--- src/rtl/dac_soft_mute_if.sv ---
// dac_soft_mute_if
//   Bundles the sample stream and control/status signals of dac_soft_mute.
//   Streaming, no valid/ready: every clock edge moves one sample in and one
//   DAC word out, so there is no handshake and no backpressure.
//
//   Signals (direction as seen by the DUT, i.e. the slave modport):
//     mute          in   1         1 = ramp to silence, 0 = ramp to full gain
//     offsetBinary  in   1         1 = offset-binary dataOut, 0 = two's complement
//     clrSat        in   1         single-cycle clear of satFlag
//     dataIn        in   DW_IN     signed interpolator sample
//     dataOut       out  DW_OUT    registered DAC word
//     muted         out  1         high while the FSM is in MUTED
//     satFlag       out  1         sticky saturation flag
//     stateDbg      out  2         current FSM state (debug)
//     gainDbg       out  RAMP_LOG2+1  current gain register (debug)
interface dac_soft_mute_if #(
    parameter int RAMP_LOG2 = 10,
    parameter int DW_IN     = 18,
    parameter int DW_OUT    = 14
);
    logic                 mute;
    logic                 offsetBinary;
    logic                 clrSat;
    logic [DW_IN-1:0]     dataIn;
    logic [DW_OUT-1:0]    dataOut;
    logic                 muted;
    logic                 satFlag;
    logic [1:0]           stateDbg;
    logic [RAMP_LOG2:0]   gainDbg;

    modport master (
        output mute, offsetBinary, clrSat, dataIn,
        input  dataOut, muted, satFlag, stateDbg, gainDbg
    );

    modport slave (
        input  mute, offsetBinary, clrSat, dataIn,
        output dataOut, muted, satFlag, stateDbg, gainDbg
    );
endinterface

--- src/rtl/dac_soft_mute.sv ---
// dac_soft_mute
//   Output conditioning between the interpolator and the DAC pins: linear
//   gain ramp for click-free mute/unmute, round-and-saturate from DW_IN to
//   DW_OUT bits, and two's-complement / offset-binary output coding.
//   Fixed 3-cycle pipeline: multiply -> scale/round/saturate -> coding.
//
//   Ports:
//     clk     in  system clock, one sample per edge
//     resetN  in  asynchronous active-low reset
//     bus     dac_soft_mute_if.slave (sample stream, control, status, debug)
module dac_soft_mute #(
    parameter int RAMP_LOG2 = 10,
    parameter int DW_IN     = 18,
    parameter int DW_OUT    = 14
) (
    input  logic                 clk,
    input  logic                 resetN,
    dac_soft_mute_if.slave       bus
);
    localparam int GW = RAMP_LOG2 + 1;          // gain register width
    localparam int PW = DW_IN + RAMP_LOG2 + 1;  // product width
    localparam int SH = DW_IN - DW_OUT;         // rounding shift

    localparam logic [1:0] S_MUTED     = 2'd0;
    localparam logic [1:0] S_RAMP_UP   = 2'd1;
    localparam logic [1:0] S_UNMUTED   = 2'd2;
    localparam logic [1:0] S_RAMP_DOWN = 2'd3;

    localparam logic [GW-1:0]        FULL_GAIN  = GW'(1) << RAMP_LOG2;
    localparam logic signed [DW_IN:0] ROUND_BIAS = (DW_IN+1)'(1) << (SH-1);
    localparam logic [DW_OUT-1:0]    MAX_POS    = {1'b0, {(DW_OUT-1){1'b1}}};

    logic [1:0]               state, stateNext;
    logic [GW-1:0]            gain, gainNext;
    logic signed [PW-1:0]     dataExt, gainExt, prodFull, prodReg;
    logic signed [DW_IN:0]    scaled, roundedWide;
    logic                     overflow;
    logic [DW_OUT-1:0]        roundedWord, stage2Word, dataOutReg;
    logic                     satReg;
    logic                     unusedBits;

    // Gain walks one step per clock toward the requested end point. The
    // state follows from where the gain lands, so a reversal mid-ramp just
    // changes direction from the current value with no hold cycle.
    always_comb begin
        gainNext = gain;
        if (!bus.mute) begin
            if (gain != FULL_GAIN) gainNext = gain + GW'(1);
        end else begin
            if (gain != '0) gainNext = gain - GW'(1);
        end

        if (gainNext == '0)            stateNext = S_MUTED;
        else if (gainNext == FULL_GAIN) stateNext = S_UNMUTED;
        else if (bus.mute)             stateNext = S_RAMP_DOWN;
        else                           stateNext = S_RAMP_UP;
    end

    // Stage 1 operands: signed sample times unsigned gain, both widened to
    // the product width so the multiply is exact modulo 2^PW. |p| never
    // exceeds 2^(DW_IN-1) * 2^RAMP_LOG2, so nothing is lost.
    assign dataExt  = PW'($signed(bus.dataIn));
    assign gainExt  = $signed(PW'(gain));
    assign prodFull = dataExt * gainExt;

    // Stage 2: arithmetic shift by RAMP_LOG2 (floor), so full gain returns
    // the input unchanged; then round half up and drop SH bits. Only the
    // positive side can overflow (+max rounding up), detected where the
    // two top bits of the widened sum disagree.
    assign scaled      = prodReg[PW-1:RAMP_LOG2];
    assign roundedWide = scaled + ROUND_BIAS;
    assign overflow    = roundedWide[DW_IN-1] & ~roundedWide[DW_IN];
    assign roundedWord = overflow ? MAX_POS : roundedWide[DW_IN-1:SH];

    // Bits discarded by design (fractional parts of shift and rounding).
    assign unusedBits = ^{prodReg[RAMP_LOG2-1:0], roundedWide[SH-1:0]};

    always_ff @(posedge clk or negedge resetN) begin
        if (!resetN) begin
            state      <= S_MUTED;
            gain       <= '0;
            prodReg    <= '0;
            stage2Word <= '0;
            dataOutReg <= '0;
            satReg     <= 1'b0;
        end else begin
            state      <= stateNext;
            gain       <= gainNext;
            prodReg    <= prodFull;
            stage2Word <= roundedWord;
            // Offset binary is two's complement with the MSB flipped.
            dataOutReg <= {stage2Word[DW_OUT-1] ^ bus.offsetBinary,
                           stage2Word[DW_OUT-2:0]};
            // Set has priority over clear.
            if (overflow)        satReg <= 1'b1;
            else if (bus.clrSat) satReg <= 1'b0;
        end
    end

    assign bus.dataOut  = dataOutReg;
    assign bus.muted    = (state == S_MUTED);
    assign bus.satFlag  = satReg;
    assign bus.stateDbg = state;
    assign bus.gainDbg  = gain;
endmodule

--- src/flat_wrapper.sv ---
// flat-port wrapper written by rule: the top's interface ports become plain ports
module dac_soft_mute_flat 
#(
    parameter int RAMP_LOG2 = 10,
    parameter int DW_IN     = 18,
    parameter int DW_OUT    = 14
)
  (clk, resetN, bus_mute, bus_offsetBinary, bus_clrSat, bus_dataIn, bus_dataOut, bus_muted, bus_satFlag, bus_stateDbg, bus_gainDbg);
  dac_soft_mute_if #(.RAMP_LOG2(RAMP_LOG2), .DW_IN(DW_IN), .DW_OUT(DW_OUT)) bus_i ();
  input  logic clk;
  input  logic resetN;
  input wire logic [$bits(bus_i.mute)-1:0] bus_mute;
  input wire logic [$bits(bus_i.offsetBinary)-1:0] bus_offsetBinary;
  input wire logic [$bits(bus_i.clrSat)-1:0] bus_clrSat;
  input wire logic [$bits(bus_i.dataIn)-1:0] bus_dataIn;
  output wire logic [$bits(bus_i.dataOut)-1:0] bus_dataOut;
  output wire logic [$bits(bus_i.muted)-1:0] bus_muted;
  output wire logic [$bits(bus_i.satFlag)-1:0] bus_satFlag;
  output wire logic [$bits(bus_i.stateDbg)-1:0] bus_stateDbg;
  output wire logic [$bits(bus_i.gainDbg)-1:0] bus_gainDbg;
  assign bus_i.mute = bus_mute;
  assign bus_i.offsetBinary = bus_offsetBinary;
  assign bus_i.clrSat = bus_clrSat;
  assign bus_i.dataIn = bus_dataIn;
  assign bus_dataOut = bus_i.dataOut;
  assign bus_muted = bus_i.muted;
  assign bus_satFlag = bus_i.satFlag;
  assign bus_stateDbg = bus_i.stateDbg;
  assign bus_gainDbg = bus_i.gainDbg;
  dac_soft_mute #(.RAMP_LOG2(RAMP_LOG2), .DW_IN(DW_IN), .DW_OUT(DW_OUT)) u_core (.clk(clk), .resetN(resetN), .bus(bus_i));
endmodule
--- config.mk ---
export PLATFORM = asap7
export DESIGN_NAME = dac_soft_mute_flat
export DESIGN_NICKNAME = d
export VERILOG_FILES = /design/src/rtl/dac_soft_mute_if.sv /design/src/rtl/dac_soft_mute.sv /design/src/flat_wrapper.sv
export SDC_FILE = /design/constraint.sdc
export NUM_CORES = 1
export LEC_CHECK = 0
export BUFFER_PORTS_ARGS = -buffer_cell BUFx4_ASAP7_75t_R
export CAP_MARGIN = 20
export CORE_MARGIN = 1
export CORE_UTILIZATION = 40
export CORNER = WC
export DETAILED_ROUTE_END_ITERATION = 6
export PLACE_DENSITY = 0.66
export SKIP_LAST_GASP = 1
export SYNTH_ARGS = -nofsm -noshare
export SYNTH_HDL_FRONTEND = slang
export SYNTH_SLANG_ARGS = --single-unit
--- constraint.sdc ---
# times in ps, capacitances in fF
create_clock -name clk -period 1630 [get_ports clk]
set_input_delay 326 -clock clk [delete_from_list [all_inputs] [get_ports clk]]
set_output_delay 326 -clock clk [all_outputs]
set_load 3 [all_outputs]
### Yosys cells after proc, flatten, opt, wreduce, memory -nomap -nowiden

Cells that the tools add are included.

| storage, ports and cells | value |
|---|---|
| flip-flop bits (word level) | 71 |
| latch bits | 0 |
| RAM bits | 0 |
| ROM bits | 0 |
| bits of input ports | 23 |
| output and inout port bits | 29 |
| memories kept | 0 |

| operators by class | value |
|---|---|
| add/sub/neg operators | 3 |
| multiply operators | 1 |
| divide/modulo/power cells | 0 |
| $lt $le $gt $ge | 0 |
| equality and inequality tests | 2 |
| shifts and indexed selects | 0 |
| multiplexer cells | 9 |
| bitwise gates (word level) | 3 |
| reductions and logical operators | 4 |

Operator list:

| kind | number |
|---|---|
| two-way mux 11 bit | 3 |
| multiplier 18 x 12 -> 29 bit | 1 |
| adder 19 x 5 -> 19 bit, second input constant | 1 |
| two-way mux 14 bit | 1 |
| adder 11 x 1 -> 11 bit, second input constant | 1 |
| == test 11 bit, second input constant | 1 |
| logical NOT 11 bit | 1 |
| != test 11 bit, second input constant | 1 |
| nonzero test 11 bit | 1 |
| subtractor 11 x 1 -> 11 bit, second input constant | 1 |
| two-way mux 2 bit | 3 |
| logical NOT 2 bit | 1 |
| two-way mux 1 bit | 2 |
| nonzero test 2 bit | 1 |
| AND 1 bit | 1 |
| inverter 1 bit | 1 |
| bitwise XOR 1 bit | 1 |

### Logic depth before layout (Yosys ltp)

Gate-level depths: netlist (run 1).

| depth | value |
|---|---|
| word-level depth | 6 |
| depth in mapped cells | 24 |
| gate-level depth less buffers | 21 |

### Least setup slack after synthesis (run 1)

Ideal clock, no wire load.

| timing | value |
|---|---|
| kind | in2reg |
| from | in bus_dataIn[17] |
| to | reg u_core.prodReg[25] |
| setup time | 13.8 ps |
| arrival time | 1328.3 ps |
| data required time | 1616.2 ps |
| slack | 288.0 ps |
| stages | 21 |
| buffers on the path | 2 |
| cells stage by stage | BUFx2 > BUFx2 > AND2x2 > XNOR2x2 > FAx1 > INVx1 > FAx1 > INVx1 > FAx1 > INVx1 > FAx1 > XOR2x2 > AND2x2 > INVx1 > OA21x2 > MAJx2 > MAJx2 > OA21x2 > AND2x2 > OA211x2 > OR4x1 |

| between the ends | value |
|---|---|
| word-level cells in the longest chain between the ends | 1 |

Ends and longest elaborated chain:

| item | RTL line | text |
|---|---|---|
| from (decl) | flat_wrapper.sv:15 | `input wire logic [$bits(bus_i.dataIn)-1:0] bus_dataIn;` |
| multiplier 18 x 12 -> 29 bit | dac_soft_mute.sv:64 | `assign prodFull = dataExt * gainExt;` |
| net u_core.prodFull[25] | dac_soft_mute.sv:35 | `logic signed [PW-1:0] dataExt, gainExt, prodFull, prodReg;` |
| to (signal assigned) | dac_soft_mute.sv:89 | `prodReg <= prodFull;` |
| to (decl) | dac_soft_mute.sv:35 |  |

The timed path passes the listed nets, and every way through them passes these cells.
A chain may end at the register's enable or synchronous reset.

### Worst setup path in the final report (run 1)

| timing | value |
|---|---|
| from | reg u_core.gain[6], in the netlist u_core.bus.gainDbg[6] |
| to | reg u_core.prodReg[23] |

| between the ends | value |
|---|---|
| word-level cells in the longest chain between the ends | 1 |

Ends and longest elaborated chain:

| item | RTL line | text |
|---|---|---|
| from (decl) | dac_soft_mute.sv:34 | `logic [GW-1:0] gain, gainNext;` |
| from (signal assigned) | dac_soft_mute.sv:88 | `gain <= gainNext;` |
| multiplier 18 x 12 -> 29 bit | dac_soft_mute.sv:64 |  |
| net u_core.prodFull[23] | dac_soft_mute.sv:35 |  |

The timed path passes the listed nets, and every way through them passes these cells.

==> impl_metrics.env, run 1 <==
export IMPL_hold_start="u_core.stage2Word[0]"
export IMPL_rows=69
export IMPL_diodes=0
export IMPL_grtUsageTotal_pct=7.88
export IMPL_syn_inst=1226
export IMPL_synthFlopType="DFFASRHQNx1"
export IMPL_worstSetupStartpoint="u_core.bus.gainDbg[6]"
export IMPL_m4_usage_pct=1.25
export IMPL_worstMarginPinSlew_ps=260
export IMPL_globalplace_congestion=0.562
export IMPL_rsz0062_at_grt="false"
export IMPL_post_drt_via_cell_ratio=6.41
export IMPL_clock_latency_ps=92
export IMPL_route_m4_wl_um=178
export IMPL_m2_length_um=907
export IMPL_fin_skew_ps=7.58
export IMPL_io_buffers=51
export IMPL_core_area_um2=349
export IMPL_io_pins=52
export IMPL_ctsHoldBuffers=0
export IMPL_die_area_um2=431
export IMPL_use_m3_pct=18.4
export IMPL_slew_viol_final=0
export IMPL_syn_area_um2=141
export IMPL_yosys_warnings=1
export IMPL_worst_hold_path_type="reg2reg"
export IMPL_cp_max_fo=13
export IMPL_crit_required_ps=1691
export IMPL_die_h_um=20.8
export IMPL_totalWireLength_um=2640
export IMPL_ant_nets=0
export IMPL_route_m3_wl_um=1500
export IMPL_place_hpwl_um=2230
export IMPL_cts_tree="done"
export IMPL_fin_tns_setup_ps=0
export IMPL_dieWidth_um=20.8
export IMPL_num_fill_cells=1789
export IMPL_synth_seq_area_share_pct=15.6
export IMPL_r2r_start="u_core.bus.gainDbg[6]"
export IMPL_syn_avg_cell_area_um2=0.115
export IMPL_syn2layout_area_growth_pct=6.69
export IMPL_fin_crit_ps=1336
export IMPL_cts_made_buffers=9
export IMPL_arrival_ps=1397
export IMPL_cts_htree_levels=3
export IMPL_drt_pass1_iterations=4
export IMPL_drt_wirelength_per_cell_um=1.82
export IMPL_clockBufferDepth=2
export IMPL_cts_setup_buffers=0
export IMPL_grt_pass1_vias=9505
export IMPL_relSlewSlack_pct=18.8
export IMPL_clock_tree_root_cell="BUFx4"
export IMPL_cap_violations=0
export IMPL_cts_clk_slew_worst_paths_ps=36
export IMPL_status="complete, no violations"
export IMPL_startpoint_type="flip-flop"
export IMPL_fin_cells=1445
export IMPL_synthArstFlopShare_pct=100
export IMPL_initial_core_util_pct=40.4
export IMPL_overflow=0
export IMPL_drt_iter0_markers=148
export IMPL_dp_cells=1429
export IMPL_hold_viol_final=0
export IMPL_fin_util_pct=43.1
export IMPL_nets=1482
export IMPL_setup_viol=0
export IMPL_fmaxAchievable_ghz=0.749
export IMPL_grt_pass1_wl_um=4500
export IMPL_drive_gt1_share_pct=37.9
export IMPL_drc=0
export IMPL_grt_max_degree=59
export IMPL_end_kind="flip-flop"
export IMPL_ctsResizeCount=0
export IMPL_ys_ff_latch=58
export IMPL_critPathKind="reg2reg"
export IMPL_min_period_over_period_pct=82.0
export IMPL_grt_m2_usage_pct=16.8
export IMPL_cts_sinks=58
export IMPL_grt_busiest_layer="M3"
export IMPL_num_vias=9264
export IMPL_synth_cell_types=46
[final cells by class]
type                            instances  area (µm²)  area share, %
Multi-Input combinational cell        786        99.8           66.4
Inverter                              325        14.2           9.47
Clock inverter                          7       0.656          0.436
Tap cell                              138        4.02           2.68
Timing Repair Buffer                   64        6.15           4.09
Clock buffer                            9       0.919          0.611
Tie cell                               58        2.54           1.69
Sequential cell                        58        22.0           14.6
[routing by layer]
metal | share of wire (%) | up-vias
M7 | 0 | -
M6 | 0 | 0
M3 | 57 | 417
M1 | - | 3396
M4 | 6.8 | 47
M5 | 2.0 | 0
M2 | 34 | 5404
[cells by family after synthesis]
| group | share of synthesized area (%) |
|---|---|
| flip-flops | 15.6 |
| AO/OA/AOI/OAI | 10.2 |
| adder cells (fa/ha/maj) | 26.1 |
| AND/OR/NAND/NOR | 23.7 |
| other | 0.0310 |
| XOR/XNOR | 10.9 |
| buffers and inverters | 13.5 |
[final timing paths]
check / endpoint / slack, ps / cells past startpoint
max: u_core.prodReg[23] / 294 / 20
min: u_core.bus.dataOut[0] / 64 / 1
max reg2reg: u_core.prodReg[23] / 294 / 20
min reg2reg: u_core.bus.dataOut[0] / 64 / 1
max in group asynchronous: u_core.bus.stateDbg[0] / 1296 / 1
min in group asynchronous: u_core.bus.dataOut[12] / 268 / 1
[worst max-delay path: stages (launching register included)]
cell         delay (ps)
DFFASRHQNx1         153
INVx1               120
BUFx2                88
AND2x2               48
FAx1                 63
INVx1                28
FAx1                 61
INVx1                30
FAx1                 65
INVx1                30
FAx1                 62
INVx1                30
FAx1                143
XOR2x2               80
AND2x2               33
INVx1                18
OR3x1                44
OA211x2              60
AND2x2               46
OA211x2              52
XNOR2x2              45
[flip-flops by register name (all words and copies together), names as in the netlist]
register	cells
u_core.bus.dataOut	14
u_core.prodReg	16
u_core.stage2Word	14
u_core.bus.satFlag	1
u_core.bus.stateDbg	2
u_core.bus.gainDbg	11
[metrics by stage]
| step | worst slack, ps | hold WS [ps] | cell area, µm² |
|---|---|---|---|
| 2_1_floorplan | 288 | 67.2 | 143 |
| 4_1_cts | 295 | 63.5 | 150 |
| 3_3_place_gp | 239 | 67.3 | 149 |
| 5_1_grt | 236 | 64.7 | 150 |
| 6_report | 294 | 64.0 | 150 |
| 3_5_place_dp | 218 | 67.6 | 149 |
[cells in the mapped netlist (3+ instances only)]
library cell	instances	area share, %
OR3x1	24	1.5
AND2x2	188	12
AND3x1	31	1.9
AND4x1	4	0.29
OR2x2	33	2.0
FAx1	157	23
AOI211x1	5	0.62
AO22x1	4	0.37
BUFx6f	8	0.83
OA211x2	29	2.4
OA21x2	17	1.2
XNOR2x2	60	6.8
OR4x1	5	0.36
INVx1	324	10
OA31x2	4	0.62
AO21x1	32	2.0
OR5x1	3	0.25
AO32x1	5	0.41
NOR2x1	20	1.2
XOR2x2	36	4.1
MAJx2	36	3.4
OAI21x1	13	1.1
DFFASRHQNx1	58	16
AOI21x1	8	0.66
NAND2x1	54	3.4
BUFx2	43	2.2
[placed cells by master (no fill, tap or decap), types with 2 or more instances in the layout]
cell	Yosys	routed
XOR2x2	36	36
DFFASRHQNx1	58	58
OR4x1	5	5
OA21x2	17	17
OR3x1	24	24
INVx1	324	324
OAI21x1	13	13
BUFx2	43	13
NOR3x1	2	2
OR5x1	3	3
AO21x1	32	32
MAJx2	36	36
OA211x2	29	29
AOI21x1	8	8
AND4x2	2	2
AO32x1	5	5
TIEHIx1	1	58
INVx5	0	3
NAND2x1	54	54
AOI211x1	5	5
NOR2x1	20	20
FAx1	157	157
BUFx4	1	60
AND3x1	31	31
OA31x2	4	4
AND4x1	4	4
AO21x2	2	2
OR2x2	33	33
AND2x2	188	188
XNOR2x2	60	60
AO22x1	4	4
INVx3	0	2
Power of run 1 is not shown: default switching activity piles up to over one toggle a cycle in this logic, so the estimate is an artifact.
==> run 2: changes to the inputs <==
PLACE_DENSITY = 0.68   (was 0.66)
clock period = 1170 ps   (was 1630 ps; I/O delays follow)
==> run 2 against run 1 <==
Effect of this change:
- final cell count grew 10%
- register-to-register slack got worse by 240 ps
- sequential cell count stayed put
- core utilization up 3.6 points
- worst hold slack got worse by 1.4 ps
- global-route usage is 0.35 points higher
==> impl_metrics.env, run 2 (synthesis gave the netlist of run 1 again) <==
export IMPL_status="complete, no violations"
export IMPL_place_hpwl_um=2420
export IMPL_clockBufferDepth=2
export IMPL_cp_slowest_stage_delay_ps=106
export IMPL_path_cells="BUFx4, BUFx2, AND2x2, FAx1, INVx1, FAx1, INVx1, FAx1, INVx1, FAx1, INVx1, FAx1, OR2x2, MAJx2, OA21x2, MAJx2, MAJx2, OA21x2, AND2x2, OA211x2, OR4x1"
export IMPL_diodes=0
export IMPL_die_h_um=20.8
export IMPL_rows=69
export IMPL_overflow=0
export IMPL_worstMarginPinSlew_ps=211
export IMPL_min_period_over_period_pct=96.8
export IMPL_die_area_um2=431
export IMPL_fin_crit_ps=1133
export IMPL_fin_tns_setup_ps=0
export IMPL_drt_iter0_markers=132
export IMPL_grt_pass1_vias=9819
export IMPL_route_m4_wl_um=214
export IMPL_final_common_cell="INVx1"
export IMPL_cts_sinks=58
export IMPL_relSlewSlack_pct=34.0
export IMPL_globalplace_congestion=0.572
export IMPL_end_kind="flip-flop"
export IMPL_cp_common_cell="FAx1"
export IMPL_drt_wirelength_per_cell_um=1.73
export IMPL_hold_start="u_core.stage2Word[6]"
export IMPL_layout_common_cells="INVx1 (320), AND2x2 (178), FAx1 (157)"
export IMPL_clock_latency_ps=94
export IMPL_num_vias=9883
export IMPL_cts_clk_slew_worst_paths_ps=32
export IMPL_clock_tree_root_cell="BUFx4"
export IMPL_slew_viol_final=0
export IMPL_drt_pass1_iterations=4
export IMPL_initial_core_util_pct=40.4
export IMPL_multi_input_area_um2=100
export IMPL_route_m3_wl_um=1600
export IMPL_nets=1631
export IMPL_fin_cells=1594
export IMPL_regArea_um2=22.0
export IMPL_grt_pass1_wl_um=4640
export IMPL_cts_made_buffers=9
export IMPL_totalWireLength_um=2750
export IMPL_rsz0062_at_grt="true"
export IMPL_num_fill_cells=1796
export IMPL_setup_viol=0
export IMPL_critPathKind="in2reg"
export IMPL_worst_hold_path_type="reg2reg"
export IMPL_grt_max_degree=59
export IMPL_regMostFlops="u_core.prodReg"
export IMPL_io_buffers=51
export IMPL_slowest_stage="FAx1"
export IMPL_drive_gt1_share_pct=44.6
export IMPL_fmaxAchievable_ghz=0.883
export IMPL_hold_viol_final=0
export IMPL_ant_nets=0
export IMPL_post_drt_via_cell_ratio=6.20
export IMPL_fin_skew_ps=7.85
export IMPL_m2_length_um=878
export IMPL_ctsHoldBuffers=0
export IMPL_cp_max_fo=6
export IMPL_core_area_um2=349
export IMPL_cap_violations=0
export IMPL_crit_required_ps=1256
export IMPL_startpoint_type="primary input"
export IMPL_worstSetupStartpoint="bus_dataIn[12]"
export IMPL_cts_htree_levels=3
export IMPL_arrival_ps=1219
export IMPL_dp_cells=1572
export IMPL_io_pins=52
export IMPL_dieWidth_um=20.8
export IMPL_syn2layout_area_growth_pct=15.5
export IMPL_largest_reg_flops=16
export IMPL_r2r_start="u_core.bus.gainDbg[8]"
export IMPL_grtUsageTotal_pct=8.22
export IMPL_cts_tree="done"
export IMPL_drc=0
[run 2: changes by cell type in the layout (fill, tap and decap cells not counted), sizes merged]
| cell | delta |
|---|---|
| BUF | +151 |
| INV | -2 |
[run 2: repair_timing]
item,4_1_cts,5_1_grt
endpoints found under the setup margin,0,12
setup buffers,0,6
gates resized for setup,0,3
[run 2: worst paths after layout]
| check | endpoint | slack [ps] | cells past startpoint |
|---|---|---|---|
| setup / recovery | u_core.prodReg[25] | 37 | 21 |
| hold / removal | u_core.bus.dataOut[6] | 63 | 1 |
| setup reg to reg | u_core.prodReg[25] | 50 | 21 |
| hold reg to reg | u_core.bus.dataOut[6] | 63 | 1 |
| max in group asynchronous | u_core.bus.stateDbg[0] | 931 | 1 |
| min in group asynchronous | u_core.stage2Word[10] | 178 | 1 |
[run 2: cell type report]
type	count	area share, %
tie	58	1.56
sequential	58	13.5
clock inverter	5	0.269
multi-input combinational	786	61.7
timing repair buffer	213	10.9
tap	138	2.47
clock buffer	11	0.797
inverter	325	8.79
[run 2: through the flow]
step	utilization (%)	hold WS [ps]	cell area (µm²)	setup WS, ps
after detailed placement	46.0	67.7	161	-95.2
after CTS	46.5	62.7	162	8.27
final	46.6	62.6	163	37.1
after floorplan	-	67.2	145	-27.1
after global placement	46.0	67.4	161	-67.9
after global routing	46.6	66.1	163	-4.49
[run 2: per-layer routing]
| layer | global-route usage (%) | share of wire [%] | up-vias |
|---|---|---|---|
| M1 | - | - | 3696 |
| M2 | 17.0 | 32 | 5688 |
| M3 | 19.6 | 58 | 442 |
| M4 | 1.25 | 7.8 | 51 |
| M5 | 1.53 | 1.9 | 4 |
| M6 | 0 | 0.15 | 2 |
| M7 | 0 | 0 | - |
[run 2: worst max-delay path: cells and delay by family]
family	cells	cell delay, ps
and+or+nand+nor	4	165
adders and majority gates	8	493
buffers and inverters	6	195
AOI/OAI and AO/OA	3	130
Power of run 2 is left out for the same reason.
==> run 3: changes to the inputs <==
CORE_ASPECT_RATIO = 0.75   (was unset)
SETUP_SLACK_MARGIN = 50.0   (was unset)
TNS_END_PERCENT = 1   (was unset)
==> run 3 against run 2 <==
Effect of this change:
- final cell count shrank 1.2%
- via count grew 2.3%
- die area grew 0.18%
- worst hold slack lost 0.40 ps
- sequential cell count is the same
- clock skew shrank 3.5 ps
- core utilization grew 1.1 points
- setup slack gained 4.4 ps
- design area grew 0.85%
- clock-buffer cell count is the same
- first-iteration DRC count grew 46%
- register-to-register slack gained 12 ps
==> impl_metrics.env, run 3 (synthesis gave the netlist of run 1 again) <==
export IMPL_layout_common_cells="INVx1 (318), AND2x2 (175), FAx1 (157)"
export IMPL_regMostFlops="u_core.prodReg"
export IMPL_dieWidth_um=23.7
export IMPL_fin_skew_ps=4.36
export IMPL_drive_gt1_share_pct=44.9
export IMPL_post_drt_via_cell_ratio=6.42
export IMPL_grt_pass1_vias=9690
export IMPL_status="complete, no violations"
export IMPL_whs_ps=62.2
export IMPL_critPathKind="in2reg"
export IMPL_hold_viol_final=0
export IMPL_num_fill_cells=1755
export IMPL_final_common_cell="INVx1"
export IMPL_clockBufferDepth=2
export IMPL_cts_sinks=58
export IMPL_core_area_um2=344
export IMPL_stdcell_area_um2=164
export IMPL_cp_num_buf_inv=7
export IMPL_io_pins=52
export IMPL_route_m4_wl_um=291
export IMPL_drt_pass1_iterations=4
export IMPL_cp_slowest_stage_delay_ps=86
export IMPL_grtUsageTotal_pct=8.33
export IMPL_drt_wirelength_per_cell_um=1.82
export IMPL_io_buffers=51
export IMPL_worst_hold_path_type="reg2reg"
export IMPL_slew_viol_final=0
export IMPL_totalWireLength_um=2860
export IMPL_place_hpwl_um=2470
export IMPL_crit_family="adder cells"
export IMPL_placedInstanceArea_um2=159
export IMPL_drc=0
export IMPL_fin_crit_ps=1129
export IMPL_end_kind="flip-flop"
export IMPL_cts_made_buffers=9
export IMPL_arrival_ps=1194
export IMPL_clock_tree_root_cell="BUFx8"
export IMPL_globalplace_congestion=0.601
export IMPL_relSlewSlack_pct=32.7
export IMPL_drt_iter0_markers=193
export IMPL_rsz0062_at_grt="true"
export IMPL_fmaxAchievable_ghz=0.886
export IMPL_cap_violations=0
export IMPL_ff2ff_setup_slack_ps=62
export IMPL_route_m3_wl_um=1430
export IMPL_preCtsSetupSlack_ps=-80.1
export IMPL_fin_util_pct=47.7
export IMPL_cts_clk_slew_worst_paths_ps=23
export IMPL_cp_common_cell="FAx1"
export IMPL_clock_latency_ps=77
export IMPL_diodes=0
export IMPL_ctsHoldBuffers=0
export IMPL_syn2layout_area_growth_pct=16.5
export IMPL_rows=59
export IMPL_setup_viol=0
export IMPL_path_cells="BUFx12f, AND2x4, FAx1, INVx1, FAx1, INVx1, FAx1, INVx1, FAx1, INVx1, FAx1, BUFx3, XOR2x2, AND2x4, INVx2, OA21x2, MAJx2, MAJx2, OA21x2, AND2x2, OA211x2, OR4x1"
export IMPL_nets=1632
export IMPL_slowest_stage="FAx1"
export IMPL_overflow=0
export IMPL_m2_length_um=1090
export IMPL_num_vias=10100
export IMPL_initial_core_util_pct=40.9
export IMPL_ant_nets=0
export IMPL_grt_max_degree=59
export IMPL_min_period_over_period_pct=96.5
export IMPL_cts_htree_levels=3
export IMPL_worstMarginPinSlew_ps=215
export IMPL_fin_ws_ps=41.5
export IMPL_cts_tree="done"
export IMPL_startpoint_type="primary input"
export IMPL_crit_required_ps=1236
export IMPL_cp_max_fo=6
export IMPL_die_h_um=18.3
export IMPL_largest_reg_flops=16
export IMPL_die_area_um2=432
export IMPL_grt_pass1_wl_um=4770
-- run 3: worst paths after layout --
path                                            start  cells after the start                      to
worst max-delay path                   bus_dataIn[13]                     22      u_core.prodReg[25]
worst min-delay path            u_core.stage2Word[12]                      1  u_core.bus.dataOut[12]
worst max register to register  u_core.bus.gainDbg[5]                     21      u_core.prodReg[27]
worst min register to register  u_core.stage2Word[12]                      1  u_core.bus.dataOut[12]
max in group asynchronous                      resetN                      1  u_core.bus.stateDbg[1]
min in group asynchronous                      resetN                      1  u_core.bus.dataOut[12]
-- run 3: metal layers --
layer,global-route usage [%],part of all wire (%)
M7,0,0
M6,0,0.070
M5,1.45,1.9
M4,1.71,10
M3,16.8,50
M2,20.7,38
-- run 3: repair_timing --
item | 4_1_cts | 5_1_grt
pin swaps | 46 | 22
setup buffers | 17 | 6
setup endpoints to repair | 14 | 14
resized for setup | 27 | 10
endpoints found under the hold margin | 0 | 0
-- run 3: layout make-up --
type	count	area (µm²)	share of cell area (%)
repair buffers	214	18.6	11.4
tie cells	58	2.54	1.55
multi-input cells	786	101	61.4
flip-flops and latches	58	22.0	13.4
well taps	118	3.44	2.10
clock buffers	11	1.95	1.19
clock inverters	5	0.437	0.266
inverters	325	14.3	8.73
-- run 3: worst register-to-register path: cells and delay by family, from the launching register on --
| kind | cells | stage delay, ps |
|---|---|---|
| buffers and inverters | 8 | 271 |
| AO/OA/AOI/OAI | 3 | 143 |
| XOR/XNOR | 1 | 69 |
| AND/OR/NAND/NOR | 4 | 169 |
| flip-flops | 1 | 100 |
| adder cells (fa/ha/maj) | 5 | 351 |
-- run 3: per-stage QoR --
step	std cells	TNS, ps
floorplan	1283	-131
global placement	1536	-524
detailed placement	1536	-780
CTS	1569	0
global route	1575	0
finish	1575	0
Power of run 3 is left out for the same reason.
